File: config.mk
export PLATFORM = asap7
export DESIGN_NAME = mod_dds_seq_flat
export DESIGN_NICKNAME = d
export VERILOG_FILES = /design/src/rtl/mod_dds_seq_if.sv /design/src/rtl/mod_dds_seq.sv /design/src/flat_wrapper.sv
export SDC_FILE = /design/constraint.sdc
export NUM_CORES = 1
export LEC_CHECK = 0
export BUFFER_PORTS_ARGS = -buffer_cell BUFx4_ASAP7_75t_R
export CAP_MARGIN = 20
export CORE_UTILIZATION = 50
export CORNER = BC
export CTS_CLUSTER_DIAMETER = 8
export DETAILED_ROUTE_END_ITERATION = 12
export GPL_TIMING_DRIVEN = 0
export PLACE_DENSITY = 0.86
export SYNTH_ARGS = -nofsm -noshare
export SYNTH_HDL_FRONTEND = slang
export SYNTH_SLANG_ARGS = --single-unit
File: constraint.sdc
# times in ps, capacitances in fF
create_clock -name clk -period 320 [get_ports clk]
set_input_delay 32 -clock clk [delete_from_list [all_inputs] [get_ports clk]]
set_output_delay 32 -clock clk [all_outputs]
set_load 5 [all_outputs]
File: src/rtl/mod_dds_seq_if.sv
`default_nettype none
// ============================================================================
// Module      : mod_dds_seq_if
// Description : AXI-Stream-style command channel into the DDS pulse sequencer.
//               The master drives tvalid/tdata and the slave drives tready.
//               TW is the command word width; it is AW+BT+1 by default and
//               AW+BT+5 when MOD_DDS_SEQ_LOOP_EN is defined.
// Revision    : 1.0 - initial release
// ============================================================================
interface mod_dds_seq_if #(
  parameter int TW = 17
);
  logic          tvalid;
  logic          tready;
  logic [TW-1:0] tdata;

  modport master (output tvalid, output tdata, input tready);
  modport slave  (input tvalid, input tdata, output tready);
endinterface
`default_nettype wire

File: src/rtl/mod_dds_seq.sv
`default_nettype none
// ============================================================================
// Module      : mod_dds_seq
// Description : DDS pulse sequencer. Pulse commands are buffered in a
//               2**NF-deep FIFO. For each command the 256-bit parameter word
//               is fetched, held on par_dout for the whole pulse, and the time
//               base t = 0..len is generated together with a phase-sync strobe.
//               Optional feature macro: MOD_DDS_SEQ_LOOP_EN (replay each pulse
//               rep+1 times, with rep in tdata[AW+BT+4:AW+BT+1]).
// Ports       : clk, rst        - clock, synchronous active-high reset
//               s_axis          - command stream (slave modport)
//                                 [AW-1:0] addr, [AW+BT-1:AW] len,
//                                 [AW+BT] sync_req
//               mem_en/mem_addr - parameter-memory read request
//               mem_dout        - read data, valid one cycle after mem_en
//               par_dout, ctrl  - held parameter word and its CTRL field
//               sync            - phase-sync strobe on the first sample
//               t_out_valid/t_out - time base
//               busy, done      - activity flag, end-of-pulse strobe
// Revision    : 1.0 - initial release
// ============================================================================
module mod_dds_seq #(
  parameter int BT = 8,
  parameter int AW = 8,
  parameter int NF = 4
) (
  input  logic          clk,
  input  logic          rst,
  mod_dds_seq_if.slave  s_axis,
  output logic          mem_en,
  output logic [AW-1:0] mem_addr,
  input  logic [255:0]  mem_dout,
  output logic [255:0]  par_dout,
  output logic [7:0]    ctrl,
  output logic          sync,
  output logic          t_out_valid,
  output logic [BT-1:0] t_out,
  output logic          busy,
  output logic          done
);
`ifdef MOD_DDS_SEQ_LOOP_EN
  localparam int RW = 4;
`else
  localparam int RW = 0;
`endif
  localparam int          TW      = AW + BT + 1 + RW;
  localparam int          DEPTH   = 2 ** NF;
  localparam logic [NF:0] DEPTH_C = (NF+1)'(DEPTH);

  typedef enum logic [1:0] {
    S_IDLE  = 2'd0,
    S_FETCH = 2'd1,
    S_LOAD  = 2'd2,
    S_RUN   = 2'd3
  } state_t;

  // Command FIFO
  logic [TW-1:0] fifo_q [DEPTH];
  logic [NF-1:0] wr_ptr_q, rd_ptr_q;
  logic [NF:0]   cnt_q, cnt_d;
  logic          ready_q;
  logic          push_w, pop_w, last_w;
  logic [TW-1:0] head_w;

  // Sequencer
  state_t        state_q;
  logic [BT-1:0] len_q;
  logic          sync_req_q;
  logic [BT-1:0] t_q;
  logic          valid_q, sync_q, done_q, mem_en_q;
  logic [AW-1:0] mem_addr_q;
  logic [255:0]  par_q;
`ifdef MOD_DDS_SEQ_LOOP_EN
  logic [3:0]    rep_q, rep_cnt_q;
`endif

  assign s_axis.tready = ready_q;
  assign push_w        = s_axis.tvalid & ready_q;
  assign head_w        = fifo_q[rd_ptr_q];

  // Last sample of the whole pulse (including all replays when looping).
`ifdef MOD_DDS_SEQ_LOOP_EN
  assign last_w = (state_q == S_RUN) && (t_q == len_q) && (rep_cnt_q == rep_q);
`else
  assign last_w = (state_q == S_RUN) && (t_q == len_q);
`endif

  // Pop either from IDLE or on the last sample, so back-to-back pulses only
  // pay the FETCH and LOAD cycles.
  assign pop_w = (cnt_q != '0) && ((state_q == S_IDLE) || last_w);

  always_comb begin
    cnt_d = cnt_q;
    case ({push_w, pop_w})
      2'b10:   cnt_d = cnt_q + (NF+1)'(1);
      2'b01:   cnt_d = cnt_q - (NF+1)'(1);
      default: cnt_d = cnt_q;
    endcase
  end

  always_ff @(posedge clk) begin
    if (rst) begin
      wr_ptr_q <= '0;
      rd_ptr_q <= '0;
      cnt_q    <= '0;
      ready_q  <= 1'b0;
    end else begin
      if (push_w) wr_ptr_q <= wr_ptr_q + NF'(1);
      if (pop_w)  rd_ptr_q <= rd_ptr_q + NF'(1);
      cnt_q   <= cnt_d;
      // Registered so tready already reflects the post-update occupancy.
      ready_q <= (cnt_d != DEPTH_C);
    end
  end

  always_ff @(posedge clk) begin
    if (push_w) fifo_q[wr_ptr_q] <= s_axis.tdata;
  end

  always_ff @(posedge clk) begin
    if (rst) begin
      state_q    <= S_IDLE;
      len_q      <= '0;
      sync_req_q <= 1'b0;
      t_q        <= '0;
      valid_q    <= 1'b0;
      sync_q     <= 1'b0;
      done_q     <= 1'b0;
      mem_en_q   <= 1'b0;
      mem_addr_q <= '0;
      par_q      <= '0;
`ifdef MOD_DDS_SEQ_LOOP_EN
      rep_q      <= '0;
      rep_cnt_q  <= '0;
`endif
    end else begin
      mem_en_q <= 1'b0;
      sync_q   <= 1'b0;
      done_q   <= 1'b0;
      case (state_q)
        S_IDLE: begin
          if (pop_w) begin
            len_q      <= head_w[AW+BT-1:AW];
            sync_req_q <= head_w[AW+BT];
`ifdef MOD_DDS_SEQ_LOOP_EN
            rep_q      <= head_w[AW+BT+4:AW+BT+1];
`endif
            mem_en_q   <= 1'b1;
            mem_addr_q <= head_w[AW-1:0];
            state_q    <= S_FETCH;
          end
        end
        S_FETCH: begin
          state_q <= S_LOAD;
        end
        S_LOAD: begin
          par_q   <= mem_dout;
          t_q     <= '0;
          valid_q <= 1'b1;
          sync_q  <= sync_req_q;
`ifdef MOD_DDS_SEQ_LOOP_EN
          rep_cnt_q <= '0;
`endif
          state_q <= S_RUN;
        end
        S_RUN: begin
          if (last_w) begin
            valid_q <= 1'b0;
            done_q  <= 1'b1;
            if (pop_w) begin
              len_q      <= head_w[AW+BT-1:AW];
              sync_req_q <= head_w[AW+BT];
`ifdef MOD_DDS_SEQ_LOOP_EN
              rep_q      <= head_w[AW+BT+4:AW+BT+1];
`endif
              mem_en_q   <= 1'b1;
              mem_addr_q <= head_w[AW-1:0];
              state_q    <= S_FETCH;
            end else begin
              state_q <= S_IDLE;
            end
`ifdef MOD_DDS_SEQ_LOOP_EN
          end else if (t_q == len_q) begin
            // Replay without refetch: restart t, keep par_dout, no sync.
            t_q       <= '0;
            rep_cnt_q <= rep_cnt_q + 4'd1;
`endif
          end else begin
            t_q <= t_q + BT'(1);
          end
        end
        default: state_q <= S_IDLE;
      endcase
    end
  end

  assign mem_en      = mem_en_q;
  assign mem_addr    = mem_addr_q;
  assign par_dout    = par_q;
  assign ctrl        = par_q[231:224];
  assign sync        = sync_q;
  assign t_out_valid = valid_q;
  assign t_out       = t_q;
  assign done        = done_q;
  assign busy        = (state_q != S_IDLE) || (cnt_q != '0);

endmodule
`default_nettype wire

File: src/flat_wrapper.sv
// flat-port wrapper written by rule: the top's interface ports become plain ports
module mod_dds_seq_flat 
#(
  parameter int BT = 8,
  parameter int AW = 8,
  parameter int NF = 4
)
  (clk, rst, mem_en, mem_addr, mem_dout, par_dout, ctrl, sync, t_out_valid, t_out, busy, done, s_axis_tvalid, s_axis_tdata, s_axis_tready);
  mod_dds_seq_if s_axis_i ();
  input  logic clk;
  input  logic rst;
  output logic mem_en;
  output logic [AW-1:0] mem_addr;
  input  logic [255:0] mem_dout;
  output logic [255:0] par_dout;
  output logic [7:0] ctrl;
  output logic sync;
  output logic t_out_valid;
  output logic [BT-1:0] t_out;
  output logic busy;
  output logic done;
  input wire logic [$bits(s_axis_i.tvalid)-1:0] s_axis_tvalid;
  input wire logic [$bits(s_axis_i.tdata)-1:0] s_axis_tdata;
  output wire logic [$bits(s_axis_i.tready)-1:0] s_axis_tready;
  assign s_axis_i.tvalid = s_axis_tvalid;
  assign s_axis_i.tdata = s_axis_tdata;
  assign s_axis_tready = s_axis_i.tready;
  mod_dds_seq #(.BT(BT), .AW(AW), .NF(NF)) u_core (.clk(clk), .rst(rst), .s_axis(s_axis_i), .mem_en(mem_en), .mem_addr(mem_addr), .mem_dout(mem_dout), .par_dout(par_dout), .ctrl(ctrl), .sync(sync), .t_out_valid(t_out_valid), .t_out(t_out), .busy(busy), .done(done));
endmodule
* Yosys cells after proc, flatten, opt, wreduce, memory -nomap -nowiden
Memory sizes are Yosys's and may differ from the RTL's. A register that Yosys moved wholly into a read port is not among the register bits.
Cells that the tools add are included.
** Operators by class
- Eq/ne operators :: 10
- Bitwise logic cells :: 3
- $add $sub $neg :: 5
- Mux-type cells :: 26
- Reduce and logical (&&, ||, !) cells :: 15
** Operators with widths (number)
- 8-bit case mux with 2 select lines :: 3
- 8-bit 2-to-1 mux :: 5
- 5-bit case mux with 2 select lines :: 1
- 1-bit 2-to-1 mux :: 9
- 4-bit by 1-bit adder with 4-bit output (second input constant) :: 2
- 8-bit by 1-bit adder with 8-bit output (second input constant) :: 1
- 8-bit equality test :: 1
- 4-bit 2-to-1 mux :: 2
- 2-bit case mux with 4 select lines :: 1
- 2-bit AND reduction :: 4
- 2-bit equality test (second input constant) :: 3
- 1-bit case mux with 2 select lines :: 3
- 2-bit nonzero test :: 3
- 5-bit by 1-bit adder with 5-bit output (second input constant) :: 1
- 5-bit != test (second input constant) :: 1
- 5-bit nonzero test :: 1
- 5-bit by 1-bit subtractor with 5-bit output (second input constant) :: 1
- 2-bit by 1-bit equality test with 1-bit output (second input constant) :: 2
- 2-bit 2-to-1 mux :: 2
- 2-bit by 1-bit != test with 1-bit output (second input constant) :: 2
- 2-bit OR reduction :: 2
- 1-bit logical AND :: 2
- 2-bit zero test :: 1
- 1-bit logical OR :: 2
- 3 further kinds :: 4
** Word-level totals
- Flip-flop bits (word level) :: 301
- Memories :: 1
- Logic and storage cells :: 74
- RAM bits :: 272
** Memories
- u_core.fifo_q :: words 16, bits a word 17, read ports 1, clocked after Yosys merged registers in 1, wr ports 1, line mod_dds_seq.sv:58 : logic [TW-1:0] fifo_q [DEPTH];

* Logic depth before layout (Yosys ltp)
- Word-level depth :: 7
- Depth in mapped cells :: 14

* Worst setup path after synthesis
OpenSTA, ideal clock, no wires.
- Path kind :: register -> register
- From :: reg u_core.t_q[0] (netlist: u_core.t_out[0])
- To :: reg u_core.ready_q (netlist: u_core.s_axis.tready)
- Library setup time :: 15.1 ps
- Cell stages (with the launch flop) :: 14
- Period minus slack after synthesis :: 342.7 ps
- Path slack :: -22.7 ps
- Arrival time :: 327.6 ps
- Path through :: DFFHQNx1 XNOR2x1 AND4x2 AO31x2 AND2x2 FAx1 INVx1 FAx1 OA211x2 AO221x1 OR3x1 XNOR2x1 AO221x1 AO211x2
** Between the ends
- Word-level cells in the longest chain between the ends :: 7
- Elaborated cells between the ends (all ways) :: 8
- Those cells by class :: eq/ne: 4; mux: 1; reduce/logical: 3
** Ends and longest elaborated chain
- start, declared :: line mod_dds_seq.sv:69 : logic [BT-1:0] t_q;
- start signal, assigned :: line mod_dds_seq.sv:189 : t_q <= t_q + BT'(1);
- 8-bit equality test (*) :: line mod_dds_seq.sv:85 : assign last_w = (state_q == S_RUN) && (t_q == len_q);
- 1-bit logical AND (*) :: line mod_dds_seq.sv:85
- 1-bit logical OR (*) :: line mod_dds_seq.sv:90 : assign pop_w = (cnt_q != '0) && ((state_q == S_IDLE) || last_w);
- 1-bit logical AND (*) :: line mod_dds_seq.sv:90
- 2-bit by 1-bit equality test with 1-bit output or 2-bit equality test (tied branches) :: line mod_dds_seq.sv:94 : case ({push_w, pop_w})
- 5-bit case mux with 2 select lines (*) :: line mod_dds_seq.sv:94
- 5-bit != test (*) :: line mod_dds_seq.sv:112 : ready_q <= (cnt_d != DEPTH_C);
- end signal, assigned :: line mod_dds_seq.sv:112
- end, declared :: line mod_dds_seq.sv:61 : logic ready_q;
Mark *: on every way between the ends. The rest lies on a longest branch, timed or not.
A chain may end at the register's enable or synchronous reset.

* Final worst setup path
- From :: reg u_core.len_q[4]
- To :: reg u_core.ready_q (netlist: u_core.s_axis.tready)
** Between the ends
- Word-level cells in the longest chain between the ends :: 7
- Elaborated cells between the ends (all ways) :: 8
- Those cells by class :: eq/ne: 4; mux: 1; reduce/logical: 3
** Ends and longest elaborated chain
- start, declared :: line mod_dds_seq.sv:67 : logic [BT-1:0] len_q;
- start signal, assigned :: line mod_dds_seq.sv:143 : len_q <= head_w[AW+BT-1:AW];
- start signal, assigned :: line mod_dds_seq.sv:171 : len_q <= head_w[AW+BT-1:AW];
- 8-bit equality test (*) :: line mod_dds_seq.sv:85
- 1-bit logical AND (*) :: line mod_dds_seq.sv:85
- 1-bit logical OR (*) :: line mod_dds_seq.sv:90
- 1-bit logical AND (*) :: line mod_dds_seq.sv:90
- 2-bit by 1-bit equality test with 1-bit output or 2-bit equality test (tied branches) :: line mod_dds_seq.sv:94
- 5-bit case mux with 2 select lines (*) :: line mod_dds_seq.sv:94
- 5-bit != test (*) :: line mod_dds_seq.sv:112
Marked as above.

==> summary.txt <==
Critical path
  – R2r setup slk: -1 ps
  – Crit end category: flip-flop
  – Critical R2R Capture: u_core.s_axis.tready$_SDFF_PP0_
  – Reg2reg path depth: 13
  – Crit path max fanout: 3
  – Worst endpoint required time: 387 ps
  – Critical path class: flip-flop to flip-flop
  – Startpoint class of the critical path: flip-flop
  – WP data arrival: 388 ps
  – Crit path launch: u_core.len_q[4]$_SDFFE_PP0P_
  – Worst R2R Start: u_core.len_q[4]$_SDFFE_PP0P_

Timing
  – Min Clock Period, post-route: 321 ps
  – Hold Fails Final Rpt: 0
  – Worst Slack Setup Final: -1.32 ps
  – Setup Skew: 7.87 ps
  – Max Fclk: 3110 MHz
  – RSZ-0062 raised after global routing: yes
  – Final Setup Violations: 1
  – Slew at the pin with the worst max-slew slack: 76.2 ps
  – Final slew viol count: 0
  – Final Cycle Share: 100%
  – Slew margin rel.: 76.2%

Clocking
  – Root Buffer: BUFx8
  – CTS tree: done
  – Clk Latency, worst-skew pair: 75 ps
  – Clock sink count: 577
  – H-tree lvl count: 2
  – CTS Buf Count: 35
  – Clock Path Buffers: 3
  – Clk pin slew, worst setup/hold paths: 18 ps

Cells and area
  – Share of cells above drive strength 1: 47.6%
  – Post-Layout Cell Count: 4355
  – # nets final: 4359
  – ANT cells: 0
  – Synthesis-to-layout area growth: 33.6%

Synth
  – #FFs+latches synth: 577
  – Syn Std Cell Area: 366 sq um
  – Syn_nets: 3186
  – Synth warn: 1
  – Register area share after synthesis: 46.0%
  – Fraction of registers with async set/reset: 0%
  – Mean Syn Cell Area: 0.126 sq um
  – Top_reg_cell synth: DFFHQNx1
  – Post-synth cell types: 37
  – Synthesized instance count: 2908

Floorplanning
  – Die Area: 843 sq um
  – Row cnt: 99
  – Die Ht: 29.0 um
  – Die width: 29.0 um
  – # IOs: 562
  – Initial Utilization: 50.7%
  – Core ar.: 722 sq um

Pwr
  – Peak VDD IR: 16.5 mV
  – Sequential fraction of design power: 34.3%
  – Sw frac: 36.7%
  – Leak Pwr: 325 nW
  – Cell-internal power: 7.85 mW
  – PwrDens: 25400 nW/um^2
  – Comb pwr share: 47.6%
  – Clock group share of total power: 18.2%
  – Switch Pwr: 4.55 mW

Placement
  – Port Buffers: 561
  – Final HPWL DP: 8460 um
  – Place WS: -26.5 ps
  – Placer Congestion: 0.625
  – Cell count after placement: 3717

Min path
  – Hold EP: u_core.par_dout[138]$_SDFFE_PP0P_
  – Worst hold path type: input pin to flip-flop
  – WHS Path Cells: 4
  – Hold wc startpoint: mem_dout[138]

Detailed routing
  – Wire per inst: 2.95 um
  – Via Count: 34028
  – Drt pass-1 iters: 4
  – Total wire length: 12800 um
  – DRC: 0
  – Final ANT Viol Nets: 0
  – DR iter-0 viols: 765
  – DR vias/cell: 7.81

Job
  – Max_cap viols: 0

GRT
  – Largest net degree at the start of global routing: 26
  – Vias in the first global route: 29713
  – First-pass GRT wire length: 18200 um
  – GRT overflow: 0
  – Total GRT Usage: 17.5%

Run status
  – Violated checks: setup timing
  – Outcome: complete, but fails checks
## cell usage after synthesis (2+ instances only)
cell	n	area, sq um
AO21x1	524	45.8
INVx1	436	19.1
BUFx2	249	18.2
OA21x2	39	3.98
AO221x1	4	0.583
BUFx3	11	0.962
OR3x1	97	8.49
AND4x2	2	0.233
FAx1	2	0.408
NOR2x1	251	22.0
BUFx4f	2	0.233
OR2x2	3	0.262
AOI21x1	2	0.233
NAND2x1	170	14.9
OA211x2	396	46.2
XNOR2x2	5	0.802
DFFHQNx1	577	168
OAI21x1	2	0.233
OR4x1	6	0.612
AND4x1	7	0.714
AOI211x1	2	0.350
XNOR2x1	8	1.40
AND5x1	2	0.233
XOR2x2	11	1.76
AND3x1	68	5.95
AND2x2	21	1.84
## worst max path at each step
stage,to,slack (ps)
after floorplan,u_core.s_axis.tready$_SDFF_PP0_,-9
after global placement,u_core.s_axis.tready$_SDFF_PP0_,-25
after detailed placement,u_core.s_axis.tready$_SDFF_PP0_,-26
after CTS,u_core.s_axis.tready$_SDFF_PP0_,-0.5
after global routing,u_core.s_axis.tready$_SDFF_PP0_,-9
final,u_core.s_axis.tready$_SDFF_PP0_,-1
## placed cells by master (no fill, tap or decap), types with 3 or more instances in the layout
cell type	netlist	layout
BUFx2	249	799
DFFHQNx1	577	569
BUFx4	0	561
AO21x1	524	524
INVx1	436	436
OA211x2	396	396
NOR2x1	251	250
NAND2x1	170	170
OR3x1	97	97
AND3x1	68	68
OA21x2	39	39
BUFx3	11	38
BUFx16f	0	31
AND2x2	21	20
XOR2x2	11	11
XNOR2x1	8	8
DFFHQNx2	0	8
AND4x1	7	7
BUFx4f	2	7
OR4x1	6	6
XNOR2x2	5	5
BUFx8	0	5
AO221x1	4	4
BUFx12	0	4
OR2x2	3	3
INVx6	0	3
## sequential cells by signal, indices dropped and copies added (netlist names), named ones only
name                  count
u_core.cnt_q              5
u_core.done               1
u_core.sync               1
u_core.wr_ptr_q           4
u_core.t_out_valid        1
u_core.fifo_q           272
u_core.sync_req_q         1
u_core.mem_addr           8
u_core.par_dout         256
u_core.len_q              8
u_core.state_q            2
u_core.t_out              8
u_core.mem_en             1
u_core.s_axis.tready      1
u_core.rd_ptr_q           4
## cells by family (layout without fill, tap and decap cells)
group / after synthesis / count (layout) / share of synthesized area [%]
adders and majority gates: 2 / 2 / 0.112
xor gates and xnor gates: 25 / 25 / 1.13
buffers and inverters: 699 / 1898 / 10.5
DFF: 577 / 577 / 46.0
and+or+nand+nor: 631 / 631 / 15.3
AOI/OAI and AO/OA: 974 / 974 / 26.9
## stage by stage
stage | util [%] | hold WS, ps | area, sq um | setup TNS [ps] | power [mW]
2_1_floorplan | - | 35.6 | 366 | -9.42 | 8.39
3_3_place_gp | 59.6 | 46.3 | 430 | -26.1 | 9.73
3_5_place_dp | 59.6 | 46.2 | 430 | -29.5 | 9.78
4_1_cts | 67.6 | 2.99 | 488 | -0.478 | 12.1
5_1_grt | 67.7 | 0.826 | 489 | -8.88 | 12.6
6_report | 67.7 | 5.23 | 489 | -1.32 | 12.4
## power by group through the flow
stage          registers, mW  clock network [mW]  logic (mW)
6_report                4.25                2.25        5.90
5_1_grt                 4.27                2.31        6.01
4_1_cts                 4.23                2.23        5.69
3_5_place_dp            4.33                   0        5.45
3_3_place_gp            4.32                   0        5.41
2_1_floorplan           4.30                   0        4.09
## per-layer routing
layer | global-route usage (%) | share of wire (%) | up-vias | wire length (um)
M7 | 0 | 0 | - | 0
M2 | 36.0 | 28 | 17495 | 3560
M1 | - | - | 11966 | -
M5 | 7.15 | 7.5 | 28 | 965
M4 | 7.16 | 18 | 673 | 2350
M3 | 35.5 | 46 | 3858 | 5930
M6 | 0.280 | 0.20 | 8 | 26
## worst max-delay path, cell delays in order (launching register included)
cell and delay (ps):
DFFHQNx1 44, XNOR2x1 19, AND4x2 30, AO31x2 19
AND2x4 16, FAx1 15, INVx1 14, FAx1 20
OA211x2 32, AO221x1 22, OR3x1 22, XNOR2x1 17
AO221x1 23, AO211x2 16
## timing repair
action | in CTS | in global routing
setup endpoints to repair | 2 | 1
pin swaps | 9 | 4
gates cloned | 0 | 0
hold buffers | 548 | 0
endpoints found under the hold margin | 362 | 0
resized for setup | 3 | 1
setup buffers | 23 | 4
## cell type report
| type | count | area, sq um |
|---|---|---|
| clock inverters | 16 | 3.50 |
| clock buffers | 47 | 12.5 |
| plain buffers | 262 | 19.3 |
| repair buffers | 1136 | 99.6 |
| well taps | 248 | 7.23 |
| inverters | 437 | 19.1 |
| fillers | 2723 | 233 |
| multi-input cells | 1632 | 159 |
| flip-flops and latches | 577 | 168 |
Power figures use the tool's default switching activity.
